## src/rtl/mux4_rr_feeder.sv

```systemverilog
// Round-robin select sequencer for a 4:1 mux with a registered valid/ready output stage.
// Optional parity output enabled by defining MUX4_FEED_PARITY_EN.
module mux4_rr_feeder #(
    parameter int unsigned W = 4
) (
    input  logic         clk,
    input  logic         rst,
    input  logic [3:0]   in_valid,
    output logic [3:0]   in_ready,
    output logic [1:0]   sl,
    input  logic [W-1:0] mux_o,
    output logic         out_valid,
    input  logic         out_ready,
    output logic [W-1:0] out_data,
    output logic [1:0]   out_ch
`ifdef MUX4_FEED_PARITY_EN
    ,
    output logic         out_par
`endif
);

    typedef enum logic [1:0] {StIdle, StSettle, StHold} state_e;

    state_e       state_q, state_d;
    logic [1:0]   sl_q, sl_d;
    logic [1:0]   last_q, last_d;
    logic         out_valid_q, out_valid_d;
    logic [W-1:0] out_data_q, out_data_d;
    logic [1:0]   out_ch_q, out_ch_d;
    logic [1:0]   pick;
    logic         any_valid;
`ifdef MUX4_FEED_PARITY_EN
    logic         out_par_q, out_par_d;
`endif

    assign any_valid = |in_valid;

    // Round-robin pick: scan last+4 down to last+1 so the nearest requester after last wins.
    always_comb begin
        pick = last_q;
        for (int i = 4; i >= 1; i--) begin
            if (in_valid[last_q + 2'(i)]) begin
                pick = last_q + 2'(i);
            end
        end
    end

    // One-hot accept pulse to the selected source, only while the mux is settling.
    always_comb begin
        in_ready = '0;
        if (state_q == StSettle && !rst && in_valid[sl_q]) begin
            in_ready[sl_q] = 1'b1;
        end
    end

    // Next-state logic; sl only moves when entering SETTLE so the mux path is stable.
    always_comb begin
        state_d     = state_q;
        sl_d        = sl_q;
        last_d      = last_q;
        out_valid_d = out_valid_q;
        out_data_d  = out_data_q;
        out_ch_d    = out_ch_q;
`ifdef MUX4_FEED_PARITY_EN
        out_par_d   = out_par_q;
`endif
        unique case (state_q)
            StIdle: begin
                if (any_valid) begin
                    sl_d    = pick;
                    state_d = StSettle;
                end
            end
            StSettle: begin
                if (in_valid[sl_q]) begin
                    out_data_d  = mux_o;
                    out_ch_d    = sl_q;
                    last_d      = sl_q;
                    out_valid_d = 1'b1;
`ifdef MUX4_FEED_PARITY_EN
                    out_par_d   = ^mux_o;
`endif
                    state_d     = StHold;
                end else begin
                    // Source withdrew before accept: drop the grant, keep the pointer.
                    state_d = StIdle;
                end
            end
            StHold: begin
                if (out_ready) begin
                    out_valid_d = 1'b0;
                    if (any_valid) begin
                        sl_d    = pick;
                        state_d = StSettle;
                    end else begin
                        state_d = StIdle;
                    end
                end
            end
            default: begin
                state_d = StIdle;
            end
        endcase
    end

    // State registers with synchronous reset; last resets to 3 so source a goes first.
    always_ff @(posedge clk) begin
        if (rst) begin
            state_q     <= StIdle;
            sl_q        <= 2'd0;
            last_q      <= 2'd3;
            out_valid_q <= 1'b0;
            out_data_q  <= '0;
            out_ch_q    <= 2'd0;
`ifdef MUX4_FEED_PARITY_EN
            out_par_q   <= 1'b0;
`endif
        end else begin
            state_q     <= state_d;
            sl_q        <= sl_d;
            last_q      <= last_d;
            out_valid_q <= out_valid_d;
            out_data_q  <= out_data_d;
            out_ch_q    <= out_ch_d;
`ifdef MUX4_FEED_PARITY_EN
            out_par_q   <= out_par_d;
`endif
        end
    end

    assign sl        = sl_q;
    assign out_valid = out_valid_q;
    assign out_data  = out_data_q;
    assign out_ch    = out_ch_q;
`ifdef MUX4_FEED_PARITY_EN
    assign out_par   = out_par_q;
`endif

endmodule

```

## config.mk

```make
export PLATFORM = ihp-sg13g2
export DESIGN_NAME = mux4_rr_feeder
export DESIGN_NICKNAME = d
export VERILOG_FILES = /design/src/rtl/mux4_rr_feeder.sv
export SDC_FILE = /design/constraint.sdc
export NUM_CORES = 1
export LEC_CHECK = 0
export ABC_AREA = 0
export BUFFER_PORTS_ARGS = -buffer_cell sg13g2_buf_1
export CELL_PAD_IN_SITES_DETAIL_PLACEMENT = 2
export CELL_PAD_IN_SITES_GLOBAL_PLACEMENT = 2
export CORE_MARGIN = 22
export CORE_UTILIZATION = 32
export DETAILED_ROUTE_END_ITERATION = 12
export PLACE_DENSITY_LB_ADDON = 0.1
export SLEW_MARGIN = 15
export SYNTH_ARGS = -nofsm -noshare
export SYNTH_HDL_FRONTEND = slang
export SYNTH_SLANG_ARGS = --single-unit
```

## constraint.sdc

```tcl
create_clock -name clk -period 1.15 [get_ports clk]
set_input_delay 0.0575 -clock clk [delete_from_list [all_inputs] [get_ports clk]]
set_output_delay 0.0575 -clock clk [all_outputs]
set_load 0.02 [all_outputs]
```

## ihp-sg13g2_excerpts/config.mk

```make
# Excerpt of ihp-sg13g2/config.mk
# The design's config.mk overrides what is set with ?=.
export DONT_USE_CELLS += \
sg13g2_lgcp_1 \
sg13g2_sighold \
sg13g2_slgcp_1 \
sg13g2_dfrbp_2
export IO_PLACER_V ?= Metal2
export IO_PLACER_H ?= Metal3
export MIN_ROUTING_LAYER    ?= Metal2
export MAX_ROUTING_LAYER    ?= Metal5
```

## ihp-sg13g2_excerpts/tech.lef

```lef
# Excerpt of ihp-sg13g2/lef/sg13g2_tech.lef
LAYER Metal2
  TYPE ROUTING ;
  DIRECTION VERTICAL ;
  PITCH 0.48 ;
  WIDTH 0.20 ;
END Metal2
LAYER Metal3
  TYPE ROUTING ;
  DIRECTION HORIZONTAL ;
  PITCH 0.42 ;
  WIDTH 0.20 ;
END Metal3
LAYER Metal4
  TYPE ROUTING ;
  DIRECTION VERTICAL ;
  PITCH 0.48 ;
  WIDTH 0.20 ;
END Metal4
LAYER Metal5
  TYPE ROUTING ;
  DIRECTION HORIZONTAL ;
  PITCH 0.42 ;
  WIDTH 0.20 ;
END Metal5
# Excerpt of ihp-sg13g2/lef/sg13g2_stdcell.lef
SITE CoreSite
  CLASS CORE ;
  SIZE 0.48 BY 3.78 ;
END CoreSite
```

## ihp-sg13g2_excerpts/setRC.tcl

```tcl
# Excerpt of ihp-sg13g2/setRC.tcl
# Resistance in kohm and capacitance in pF, per um of wire. Final timing uses extracted values instead.
set_layer_rc -layer Metal2 -resistance 2.53519E-03 -capacitance 1.69121E-04
set_layer_rc -layer Metal3 -resistance 1.54329E-03 -capacitance 1.82832E-04
set_layer_rc -layer Metal4 -resistance 6.31424E-04 -capacitance 1.66454E-04
set_layer_rc -layer Metal5 -resistance 6.84051E-04 -capacitance 8.57431E-05
set_wire_rc -signal -resistance 2.07259E-03 -capacitance 1.73072E-04
set_wire_rc -clock -resistance 2.48603E-03 -capacitance 1.44812E-04
```

## ihp-sg13g2_excerpts/cells.lib

```liberty
/* Excerpt of the cell library that the flow read, with its values unchanged. It holds, for a
   selection of cell families, the type with the most instances after synthesis (run 1). Some cells
   of the worst setup path after synthesis (run 1) are included. Some of that path's arcs have their
   delay table, with only the index points near the path's slews and loads. Where several tables fit
   an arc's edges, the slowest sets its delay; tables that set no delay on this path are left out.
   Other cells, attributes and tables are omitted. */
/* ihp-sg13g2/lib/sg13g2_stdcell_typ_1p20V_25C.lib */
library (sg13g2_stdcell_typ_1p20V_25C) {
  delay_model : table_lookup;
  capacitive_load_unit (1,pf);
  leakage_power_unit : "1pW";
  time_unit : "1ns";
  voltage_unit : "1V";
  nom_temperature : 25;
  nom_voltage : 1.2;
  operating_conditions (sg13g2_stdcell_typ_1p20V_25C) {
    process : 1;
    temperature : 25;
    voltage : 1.2;
  }
  lu_table_template (TIMING_DELAY_7x7ds1) {
    variable_1 : input_net_transition;
    variable_2 : total_output_net_capacitance;
  }
  cell (sg13g2_and2_1) {
    area : 9.072;
    pin (X) {
      direction : "output";
      function : "(A*B)";
      timing () {
        related_pin : "B";
        timing_sense : positive_unate;
        timing_type : combinational;
        cell_rise (TIMING_DELAY_7x7ds1) {
          index_1 ("0.0186, 0.0966");
          index_2 ("0.001, 0.0234, 0.039");
          values ( \
            "0.0708644, 0.139707, 0.183297", \
            "0.101782, 0.171414, 0.21506" \
          );
        }
      }
    }
    pin (A) {
      direction : "input";
      capacitance : 0.00254256;
    }
    pin (B) {
      direction : "input";
      capacitance : 0.00253612;
    }
  }
  cell (sg13g2_buf_4) {
    area : 14.5152;
    pin (X) {
      direction : "output";
      function : "A";
      timing () {
        related_pin : "A";
        timing_sense : positive_unate;
        timing_type : combinational;
        cell_rise (TIMING_DELAY_7x7ds1) {
          index_1 ("0.0186, 0.0966");
          index_2 ("0.001, 0.0936, 0.156");
          values ( \
            "0.0708627, 0.146472, 0.190494", \
            "0.112562, 0.189354, 0.233147" \
          );
        }
      }
    }
    pin (A) {
      direction : "input";
      capacitance : 0.00370215;
    }
  }
  cell (sg13g2_dfrbpq_1) {
    area : 48.9888;
    cell_leakage_power : 510.516;
    pin (Q) {
      direction : "output";
      function : "IQ";
      timing () {
        related_pin : "CLK";
        timing_sense : non_unate;
        timing_type : rising_edge;
        cell_rise (TIMING_DELAY_7x7ds1) {
          index_1 ("0.0186, 0.0966, 0.174");
          index_2 ("0.039, 0.0648, 0.108");
          values ( \
            "0.264872, 0.336742, 0.456284", \
            "0.303134, 0.374646, 0.494267", \
            "0.328671, 0.400172, 0.519756" \
          );
        }
      }
    }
    pin (CLK) {
      direction : "input";
      capacitance : 0.00276968;
    }
    pin (D) {
      direction : "input";
      capacitance : 0.00141962;
    }
    pin (RESET_B) {
      direction : "input";
      capacitance : 0.00508666;
    }
    ff (IQ,IQN) {
      clear : "RESET_B'";
      clocked_on : "CLK";
      next_state : "D";
    }
  }
  cell (sg13g2_mux2_1) {
    area : 18.144;
    cell_leakage_power : 246.339;
    pin (X) {
      direction : "output";
      function : "(!S*A0)+(S*A1)";
      timing () {
        related_pin : "S";
        timing_sense : negative_unate;
        timing_type : combinational;
        when : "(A0 * !A1)";
        cell_fall (TIMING_DELAY_7x7ds1) {
          index_1 ("0.0186, 0.0966, 0.174, 0.3294, 0.6408");
          index_2 ("0.001, 0.0234");
          values ( \
            "0.138607, 0.204684", \
            "0.171992, 0.237997", \
            "0.193266, 0.259153", \
            "0.223782, 0.289763", \
            "0.268417, 0.334422" \
          );
        }
      }
    }
    pin (A0) {
      direction : "input";
      capacitance : 0.00278055;
    }
    pin (A1) {
      direction : "input";
      capacitance : 0.00288461;
    }
    pin (S) {
      direction : "input";
      capacitance : 0.00505031;
    }
  }
  cell (sg13g2_nand3_1) {
    area : 9.072;
    pin (Y) {
      direction : "output";
      function : "!(A*B*C)";
      timing () {
        related_pin : "C";
        timing_sense : negative_unate;
        timing_type : combinational;
        cell_rise (TIMING_DELAY_7x7ds1) {
          index_1 ("0.0186, 0.0966");
          index_2 ("0.001, 0.0234");
          values ( \
            "0.0313866, 0.0958941", \
            "0.0617536, 0.139592" \
          );
        }
      }
    }
    pin (A) {
      direction : "input";
      capacitance : 0.00287977;
    }
    pin (B) {
      direction : "input";
      capacitance : 0.00300949;
    }
    pin (C) {
      direction : "input";
      capacitance : 0.00297917;
    }
  }
  cell (sg13g2_nor2b_1) {
    area : 9.072;
    cell_leakage_power : 130.258;
    pin (Y) {
      direction : "output";
      function : "!(A+!B_N)";
    }
    pin (A) {
      direction : "input";
      capacitance : 0.00292348;
    }
    pin (B_N) {
      direction : "input";
      capacitance : 0.00226593;
    }
  }
}
```

# Cells and area after synthesis (run 1), for the excerpt's cell types
# synth_cell_usage
cell,n,area_um2
dfrbpq_1,13,636.9
nor2b_1,11,99.8
mux2_1,6,108.9
nand3_1,6,54.4
buf_4,3,43.5
and2_1,1,9.1
types not in the excerpt (15),39,375.6
total,79,1328.1

# Cell delays on the worst setup path before layout (run 1)
# No wires, ideal clock.
# synth_path_start
path_kind,flip-flop to flip-flop
launch_clock_arrival_ns,0.0000
# synth_path_arcs
cell,arc,edges,input_transition_ns,fanout,load_pF,cell_delay_ns,out_arrival_ns
dfrbpq_1,CLK -> Q,rise -> rise,0.0000,7,0.0422,0.2647,0.2647
mux2_1,S -> X,rise -> fall,0.1785,1,0.0029,0.1996,0.4643
nand3_1,C -> Y,fall -> rise,0.0344,1,0.0039,0.0461,0.5104
buf_4,A -> X,rise -> rise,0.0467,8,0.0236,0.1044,0.6148
and2_1,B -> X,rise -> rise,0.0415,1,0.0039,0.0888,0.7036
buf_4,A -> X,rise -> rise,0.0305,6,0.0264,0.0980,0.8016
mux2_1,S -> X,rise -> fall,0.0436,1,0.0014,0.1506,0.9521
# synth_capture
arrival_ns,0.9521
t_required_ns,1.0282
path_slack_ns,0.0761

==> out/qor.yml, run 1 <==
status: "completed"
rows: 16
setup_viol: 0
initial_core_util_pct: 34.1
number_of_max_fanout_violations_in_the_final_report: 0
cts_tree: "built"
max-cap-violations: 0
peakVddDrop_mv: 2.57
path_depth: 5
r2r_cells: 6
io-pin-count: 24
wire_length_of_the_first_global_routing_pass_um: 4770
finish.utilization_pct: 43.2
final_critical_path_setup_slack_ns: 0.0769
cts.sinks: 13
critPathMaxFanout: 5
slowest_delay_ns: 0.23
post-dp-hpwl_um: 2500
synthDominantCellAreaShare_pct: 48.0
cts_hold_repair.buffers: 0
crit_path_cell_trace: "mux2_1 > nand3_1 > buf_2 > nor4_1 > buf_2"
critical_path.endpoint_type: "output pin"
cts-htree-levels: 1
worst_path_max_delay_cell: "sg13g2_dfrbpq_2"
num_vias: 664
final_nets: 137
antenna_violating_nets_post_route: 0
finClkSkew_ns: 0.00425
yosys-top-cells-area: "sg13g2_dfrbpq_1 (48%), sg13g2_mux2_1 (8.2%), sg13g2_nor2b_1 (7.5%)"
die_h_um: 108
synth.cells.most_frequent: "sg13g2_dfrbpq_1 (13), sg13g2_nor2b_1 (11)"
post-synth-top-count-cell: "sg13g2_dfrbpq_1"
clock_path_buffers: 2
synth_area_um2: 1330
synthCells: 79
critPathTopFamily: "buffers and inverters"
yosys_warnings: 1
power-per-cell-area_nw_per_um2: 591
timing_hold_violations_final: 0
dpl_cell_area_um2: 1560
critical_path.most_common_cell: "sg13g2_buf_2"
pin_count_of_the_biggest_net_entering_global_routing: 9
final_design_area_no_fill_um2: 1680
route.detailed.vias_per_inst: 5.31
fmax_mhz: 932
holdPathStages: 2
port_buffers: 23
gp_congestion: 0.514
timing_max_transition_violations_final: 0
timing_worst_slew_pin_value_ns: 0.229
route.final.wire_length_um: 3100
ff2ff_setup_slack_ns: 0.09
grt_pass1_vias: 752
crit_arrival_ns: 1.02
drive_gt1_share_pct: 11.2
floorplan.tapcells: 0
synth_area_leader_cell: "sg13g2_dfrbpq_1"
drt_drc_violations_left: 0
synth_seq_area_share_pct: 48.0
cts-buffers-inserted: 3
die-area_um2: 11800
antennaDiodeCount: 0
remaining_global_route_overflow: 0
drt_first_pass_iters: 3
final.setup.tns_ns: 0
areaGrowthSynthToFinish_pct: 26.6
layout_min_cycle_time_ns: 1.07
die_w_um: 108
library_cell_used_as_clock_root_buffer: "sg13g2_buf_2"
initial_antenna_violation_count: 0
detail_route.wl_per_cell_um: 24.8
core_um2: 3890
clk_latency_ns: 0.18
cellLeakagePower_nw: 138
ys_seq_elements: 13
path_class: "flop to output pin"
period_share_pct: 93.3
dp_worst_setup_slack_ns: 0.114
required_arrival_time_at_the_worst_endpoint_ns: 1.09
gr-usage-all-layers_pct: 3.73
number_of_distinct_library_cells_after_synthesis: 21
holdCritPathClass: "primary input to flop"
clock_slew_at_reported_path_ffs_ns: 0.08
drt-initial-drc-count: 27
cp-start-kind: "flop"
cp.buffers_inverters: 2
postSynthAreaPerCell_um2: 16.8
ys.flop_type: "sg13g2_dfrbpq_1"
slew-limit-headroom_pct: 90.9
## layer usage
metal | GRT usage [%] | wire length, um | vias to the layer above
Metal5 | 0 | 0 | -
Metal4 | 0 | 7 | 0
Metal3 | 5.87 | 1340 | 4
Metal2 | 9.52 | 1760 | 300
Metal1 | - | - | 360
## repair_timing
action | in CTS | in global routing
setup endpoints to repair | 4 | 8
gates cloned | 0 | 0
setup buffers | 1 | 5
resized for setup | 4 | 6
pin swaps | 1 | 2
## state kept, by name (all words and copies together), names as in the netlist
signal / cells
sl: 2
out_ch: 2
out_valid: 1
state_q: 2
last_q: 2
out_data: 4
## power by group
group | switching [W] | internal [W]
clock network | 0.000102 | 0.0000554
registers | 0.0000201 | 0.000648
logic | 0.0000912 | 0.0000775
## per-stage QoR
stage	power [W]	std cells	hold WS, ns
after floorplan	0.000789	91	0.128
after global placement	0.000834	115	0.247
after detailed placement	0.000837	115	0.253
after CTS	0.000993	120	0.0502
after global routing	0.00105	125	0.0484
final	0.000994	125	0.0526
## area by class of cell
class | count | area, um2
clock buffer | 3 | 27.2
fill | 284 | 2210
multi-input combinational | 56 | 624
sequential | 13 | 640
inverter | 4 | 21.8
timing repair buffer | 35 | 269
tie | 13 | 94.3
clock inverter | 1 | 5.44
## placed cells by master, fill, tap and decap left out
cell             Yosys  final
sg13g2_and2_2        0      1
sg13g2_nand2_1       3      3
sg13g2_inv_1         4      5
sg13g2_a21oi_1       6      6
sg13g2_buf_2         0      7
sg13g2_o21ai_1       2      2
sg13g2_nor2b_2       0      1
sg13g2_a21o_1        2      2
sg13g2_nand3_1       6      6
sg13g2_dfrbpq_1     13     11
sg13g2_dfrbpq_2      0      2
sg13g2_a221oi_1      1      1
sg13g2_buf_4         3      1
sg13g2_nor4_2        0      2
sg13g2_or2_1         2      2
sg13g2_nor4_1        6      4
sg13g2_mux2_1        6      6
sg13g2_nand3b_1      4      4
sg13g2_nor2_1        1      1
sg13g2_or3_1         1      1
sg13g2_nor2b_1      11     10
sg13g2_nand2b_1      4      4
sg13g2_tiehi         1     13
sg13g2_buf_1         1     30
## path summary, 6_finish.rpt
kind	startpoint	endpoint
setup / recovery	sl[1]	in_ready[3]
hold / removal	rst	state_q[1]
setup reg to reg	sl[1]	out_data[0]
hold reg to reg	state_q[0]	state_q[0]
## cells by family after synthesis
family	after synthesis	synth area share, %
simple gates	39	28.3
flops	13	48.0
compound gates	11	8.47
buf+inv	9	6.56
mux	6	8.20
other cells	1	0.546
No activity file was read; power rests on OpenSTA's default activity.
==> run 2, diff against run 1 <==
GPL_TIMING_DRIVEN = 1   (was default)
PLACE_DENSITY_LB_ADDON = 0.3   (was 0.1)
==> run 2 against run 1 <==
Register-to-register slack got worse by 0.03 ns. Largest power group unchanged. Cell count is 1.6% lower. Sequential power hardly changed.
==> out/qor.yml, run 2 (synthesized netlist as in run 1, its figures left out) <==
status: "completed"
clk_latency_ns: 0.17
r2r-end: "out_ch[1]"
dp_worst_setup_slack_ns: 0.145
final_cell_mix: "sg13g2_buf_1 (31), sg13g2_tiehi (13), sg13g2_nor2b_1 (11), sg13g2_dfrbpq_1 (11)"
dpl_cell_area_um2: 1560
cts-buffers-inserted: 3
initial_antenna_violation_count: 0
detail_route.wl_per_cell_um: 26.3
antenna_violating_nets_post_route: 0
hold_path_startpoint: "rst"
setup_viol: 0
clock_path_buffers: 2
metal2Wirelength_um: 1920
holdWs_ns: 0.0545
cts_tree: "built"
clock_slew_at_reported_path_ffs_ns: 0.07
holdPathStages: 2
whs_endpoint: "sl[0]"
max-cap-violations: 0
critical_path.reg2reg.startpoint: "state_q[0]"
antennaDiodeCount: 0
remaining_global_route_overflow: 0
required_arrival_time_at_the_worst_endpoint_ns: 1.09
holdCritPathClass: "primary input to flop"
grt_pass1_vias: 723
number_of_max_fanout_violations_in_the_final_report: 0
critical_path.endpoint_type: "output pin"
n_fill_cell: 283
crit_arrival_ns: 1.03
drt-initial-drc-count: 28
route.detailed.vias_per_inst: 5.33
die_w_um: 108
core_um2: 3890
slowest_delay_ns: 0.22
timing_max_transition_violations_final: 0
cts.sinks: 13
r2r_cells: 7
finClkSkew_ns: 0.00130
slew-limit-headroom_pct: 90.5
cts_hold_repair.buffers: 0
timing_hold_violations_final: 0
ff2ff_setup_slack_ns: 0.06
critPathMaxFanout: 4
crit_path_cell_trace: "nor2b_1 > nand3_1 > buf_1 > nor4_2 > buf_1"
floorplan.tapcells: 0
die-area_um2: 11800
path_class: "flop to output pin"
drt_first_pass_iters: 3
route.final.wire_length_um: 3230
wire_length_of_the_first_global_routing_pass_um: 5040
routed-wl-metal3_um: 1320
post-dp-hpwl_um: 2640
fmax_mhz: 919
gr-usage-all-layers_pct: 3.97
layout_min_cycle_time_ns: 1.09
timing_worst_slew_pin_value_ns: 0.237
final_nets: 135
worst_path_max_delay_cell: "sg13g2_dfrbpq_2"
drt_drc_violations_left: 0
pin_count_of_the_biggest_net_entering_global_routing: 9
initial_core_util_pct: 34.1
largest_register_ffs: 4
library_cell_used_as_clock_root_buffer: "sg13g2_buf_2"
gp_congestion: 0.490
final_design_area_no_fill_um2: 1650
critical_path.most_common_cell: "sg13g2_buf_1"
final_critical_path_setup_slack_ns: 0.0618
rows: 16
power-per-cell-area_nw_per_um2: 595
port_buffers: 23
num_vias: 656
drive_gt1_share_pct: 8.13
die_h_um: 108
peakVddDrop_mv: 3.87
final-seq-area_um2: 640
areaGrowthSynthToFinish_pct: 24.5
cts-htree-levels: 1
cellLeakagePower_nw: 139
period_share_pct: 94.6
multi_input_comb_area_um2: 619
dr_wl_metal4_um: 0
cp-start-kind: "flop"
io-pin-count: 24
layout.cells.most_common: "sg13g2_buf_1"
run 2: how the worst max path moves through the flow:
stage,startpoint,to,slack (ns),cells past startpoint
6_report,state_q[0],in_ready[1],0.06,5
3_5_place_dp,sl[1],out_data[3],0.15,4
4_1_cts,state_q[0],in_ready[1],0.01,4
3_3_place_gp,sl[1],out_data[3],0.17,4
5_1_grt,state_q[0],in_ready[3],-0.04,5
2_1_floorplan,sl[1],out_data[0],0.08,6
run 2: final cells by class:
type,count,share of cell area [%]
multi-input cells,56,37.4
flip-flops and latches,13,38.7
clock inverters,1,0.329
clock buffers,3,1.65
tie cells,13,5.71
repair buffers,33,14.7
inverters,4,1.43
run 2: worst max-delay path, delay by kind of cell (launching register included):
family                 cells  cell delay [ns]
and+or+nand+nor            3             0.35
buffers and inverters      2             0.28
DFF                        1             0.22
run 2: report_power, final:
part	internal, W	switching [W]	total (W)
clock	0.0000552	0.0000938	0.000149
combinational	0.0000716	0.0000917	0.000163
sequential	0.000649	0.0000214	0.000671
total	0.000776	0.000207	0.000983
run 2: timing repair:
item | 4_1_cts | 5_1_grt
cloned | 0 | 0
gates resized for setup | 1 | 6
pin swaps | 0 | 2
setup endpoints to repair | 1 | 5
setup buffers | 0 | 4
endpoints found under the hold margin | 0 | 0
run 2: stage by stage:
| stage | total power (W) | util, % | std cells | TNS, ns |
|---|---|---|---|---|
| after floorplan | 0.000789 | - | 91 | 0 |
| final | 0.000983 | 42.5 | 123 | 0 |
| after detailed placement | 0.000839 | 40.1 | 115 | 0 |
| after global placement | 0.000831 | 40.1 | 115 | 0 |
| after global routing | 0.00103 | 42.5 | 123 | -0.113 |
| after CTS | 0.000986 | 41.2 | 119 | 0 |
run 2: layer usage:
metal	vias up	track usage (%)	share of wire (%)
Metal5	-	0	0
Metal4	0	0	0
Metal3	0	6.05	41
Metal2	297	10.4	59
Metal1	359	-	-
==> run 3, diff against run 2 <==
ABC_AREA = 1   (was 0)
SKIP_LAST_GASP = 1   (was default)
==> run 3 against run 2 <==
Sequential cell count did not move. Global-route usage fell by 0.052 points. Worst hold slack improved by 0.021 ns. Core utilization fell by 0.64 points. Critical path depth rose by 3. Highest routed layer is now Metal4.
==> out/qor.yml, run 3 <==
hold_path_startpoint: "mux_o[3]"
initial_antenna_violation_count: 0
cts-buffers-inserted: 3
int_pwr_w: 0.000850
crit_path_cell_trace: "inv_2 > nand3_1 > nand4_1 > nand2b_2 > inv_4 > nand2_2 > nor3_1 > buf_2"
synth_area_um2: 1470
post-dp-hpwl_um: 2940
detail_route.wl_per_cell_um: 23.0
layout.cells.most_common: "sg13g2_buf_1"
slew-limit-headroom_pct: 91.9
status: "completed"
holdCritPathClass: "primary input to flop"
synthCells: 106
postSynthAreaPerCell_um2: 13.8
seq_power_share_pct: 60.7
yosys_warnings: 1
final_cell_mix: "sg13g2_buf_1 (25), sg13g2_nand2_1 (20), sg13g2_inv_1 (15), sg13g2_tiehi (13)"
floorplan.tapcells: 0
route.final.wire_length_um: 3470
wire_length_of_the_first_global_routing_pass_um: 5290
gp_congestion: 0.501
path_class: "flop to output pin"
rows: 17
drt-initial-drc-count: 14
route.detailed.vias_per_inst: 5.04
drive_gt1_share_pct: 20.5
die-area_um2: 12500
antenna_violating_nets_post_route: 0
finClkSkew_ns: 0.00236
max-cap-violations: 0
fmax_mhz: 899
post-synth-top-count-cell: "sg13g2_nand2_1"
cts.sinks: 13
critPathTopFamily: "simple AND/OR/NAND/NOR gates"
synthDominantCellAreaShare_pct: 43.4
cts_hold_repair.buffers: 0
clock_slew_at_reported_path_ffs_ns: 0.08
cp.buffers_inverters: 3
ys_seq_elements: 13
holdWs_ns: 0.0753
worst_path_max_delay_cell: "sg13g2_dfrbpq_2"
metal2Wirelength_um: 1870
critical_path.endpoint_type: "output pin"
number_of_max_fanout_violations_in_the_final_report: 0
finish.utilization_pct: 41.8
ys.flop_type: "sg13g2_dfrbpq_1"
pin_count_of_the_biggest_net_entering_global_routing: 9
antennaDiodeCount: 0
areaGrowthSynthToFinish_pct: 23.1
clock_path_buffers: 2
timing_worst_slew_pin_value_ns: 0.204
final.setup.tns_ns: 0
cp-startpoint: "sl[0]"
critical_path.reg2reg.startpoint: "sl[0]"
final_nets: 163
die_h_um: 112
library_cell_used_as_clock_root_buffer: "sg13g2_buf_2"
dr_wl_metal4_um: 7
power.net_switching_w: 0.000329
layout_min_cycle_time_ns: 1.11
synth_seq_area_share_pct: 43.4
grt_pass1_vias: 872
clk_latency_ns: 0.18
cts_tree: "built"
crit_arrival_ns: 1.05
cts-htree-levels: 1
num_vias: 761
synth.cells.most_frequent: "sg13g2_nand2_1 (21), sg13g2_inv_1 (14), sg13g2_dfrbpq_1 (13)"
cellLeakagePower_nw: 156
cp-start-kind: "flop"
io-pin-count: 24
setup_viol: 0
grt_setup_unrepaired: "yes"
routed-wl-metal3_um: 1600
combPwrFrac_pct: 26.2
drt_first_pass_iters: 4
timing_max_transition_violations_final: 0
initial_core_util_pct: 34.0
drt_drc_violations_left: 0
remaining_global_route_overflow: 0
number_of_distinct_library_cells_after_synthesis: 21
period_share_pct: 96.7
core_um2: 4320
largest_register_ffs: 4
port_buffers: 23
clock_power_share_pct: 13.2
synth_area_leader_cell: "sg13g2_dfrbpq_1"
timing_hold_violations_final: 0
switching_share_pct: 27.9
peakVddDrop_mv: 6.17
power-per-cell-area_nw_per_um2: 652
required_arrival_time_at_the_worst_endpoint_ns: 1.09
yosys-top-cells-area: "sg13g2_dfrbpq_1 (43%), sg13g2_nand2_1 (10%), sg13g2_nand3_1 (6.2%)"
die_w_um: 112
power_w: 0.00118
gr-usage-all-layers_pct: 3.91
critPathMaxFanout: 7
slowest_delay_ns: 0.24
-- run 3: cell types whose count changed in the layout (fill, tap and decap cells not counted), moves of 4 or more --
cell	change
sg13g2_nor4_1	-4
sg13g2_nor3_1	+5
sg13g2_nand2b_1	-4
sg13g2_inv_1	+11
sg13g2_mux2_1	-6
sg13g2_nor2_2	+5
sg13g2_buf_1	-6
sg13g2_nor2b_1	-10
sg13g2_nand2_1	+17
sg13g2_nand2_2	+5
sg13g2_nand3_1	+4
-- run 3: path summary, 6_finish.rpt --
path                       to  slack, ns  cells after the start
hold reg to reg   out_data[2]       0.30                      2
hold / removal    out_data[3]       0.08                      3
setup / recovery  in_ready[3]       0.04                      8
setup reg to reg  out_data[0]       0.11                      8
-- run 3: worst register-to-register path, stage by stage (launching register included) --
cell and delay (ns):
sg13g2_dfrbpq_2 0.24, sg13g2_inv_2 0.06, sg13g2_nand3_1 0.05, sg13g2_nand4_1 0.13, sg13g2_nand2b_2 0.07, sg13g2_buf_2 0.11
sg13g2_buf_1 0.11, sg13g2_o21ai_1 0.07, sg13g2_a21oi_1 0.07
-- run 3: through the flow --
stage	setup slack [ns]	instances	cell area, um2
detailed placement	0.0653	143	1720
global placement	0.144	143	1720
global route	-0.0509	151	1810
finish	0.0376	151	1810
CTS	-0.0126	148	1770
floorplan	0.159	118	1550
-- run 3: power groups by stage --
stage | Sequential (W) | Clock [W] | Combinational [W]
floorplan | 0.000742 | 0 | 0.000191
global placement | 0.000727 | 0 | 0.000274
detailed placement | 0.000731 | 0 | 0.000289
CTS | 0.000720 | 0.000156 | 0.000294
global route | 0.000720 | 0.000173 | 0.000347
finish | 0.000715 | 0.000155 | 0.000308
-- run 3: layout make-up --
cell class	instances	area, um2
fillers	325	2510
clock inverters	1	5.44
clock buffers	3	27.2
inverters	18	109
flip-flops and latches	13	642
repair buffers	31	250
multi-input cells	72	679
tie cells	13	94.3
-- run 3: cells by family (layout without fill, tap and decap cells) --
logic type / after synthesis / in the layout / synth area share [%]
AND/OR/NAND/NOR: 53 / 53 / 31.9
buffers and inverters: 20 / 53 / 10.6
AO/OA/AOI/OAI: 17 / 17 / 11.6
flip-flops: 13 / 13 / 43.4
XOR/XNOR: 2 / 2 / 1.98
other: 1 / 13 / 0.494
-- run 3: repair_timing --
item | CTS | global route
resized for setup | 4 | 6
endpoints found under the setup margin | 4 | 12
setup buffers | 1 | 3
cloned | 0 | 0
hold endpoints to repair | 0 | 0
-- run 3: metal layers --
layer   part of all wire, %  GRT usage [%]  up-vias
Metal2                   54           9.29      332
Metal3                   46           6.68        4
Metal1                    -              -      425
Metal5                    0              0        -
Metal4                 0.20              0        0
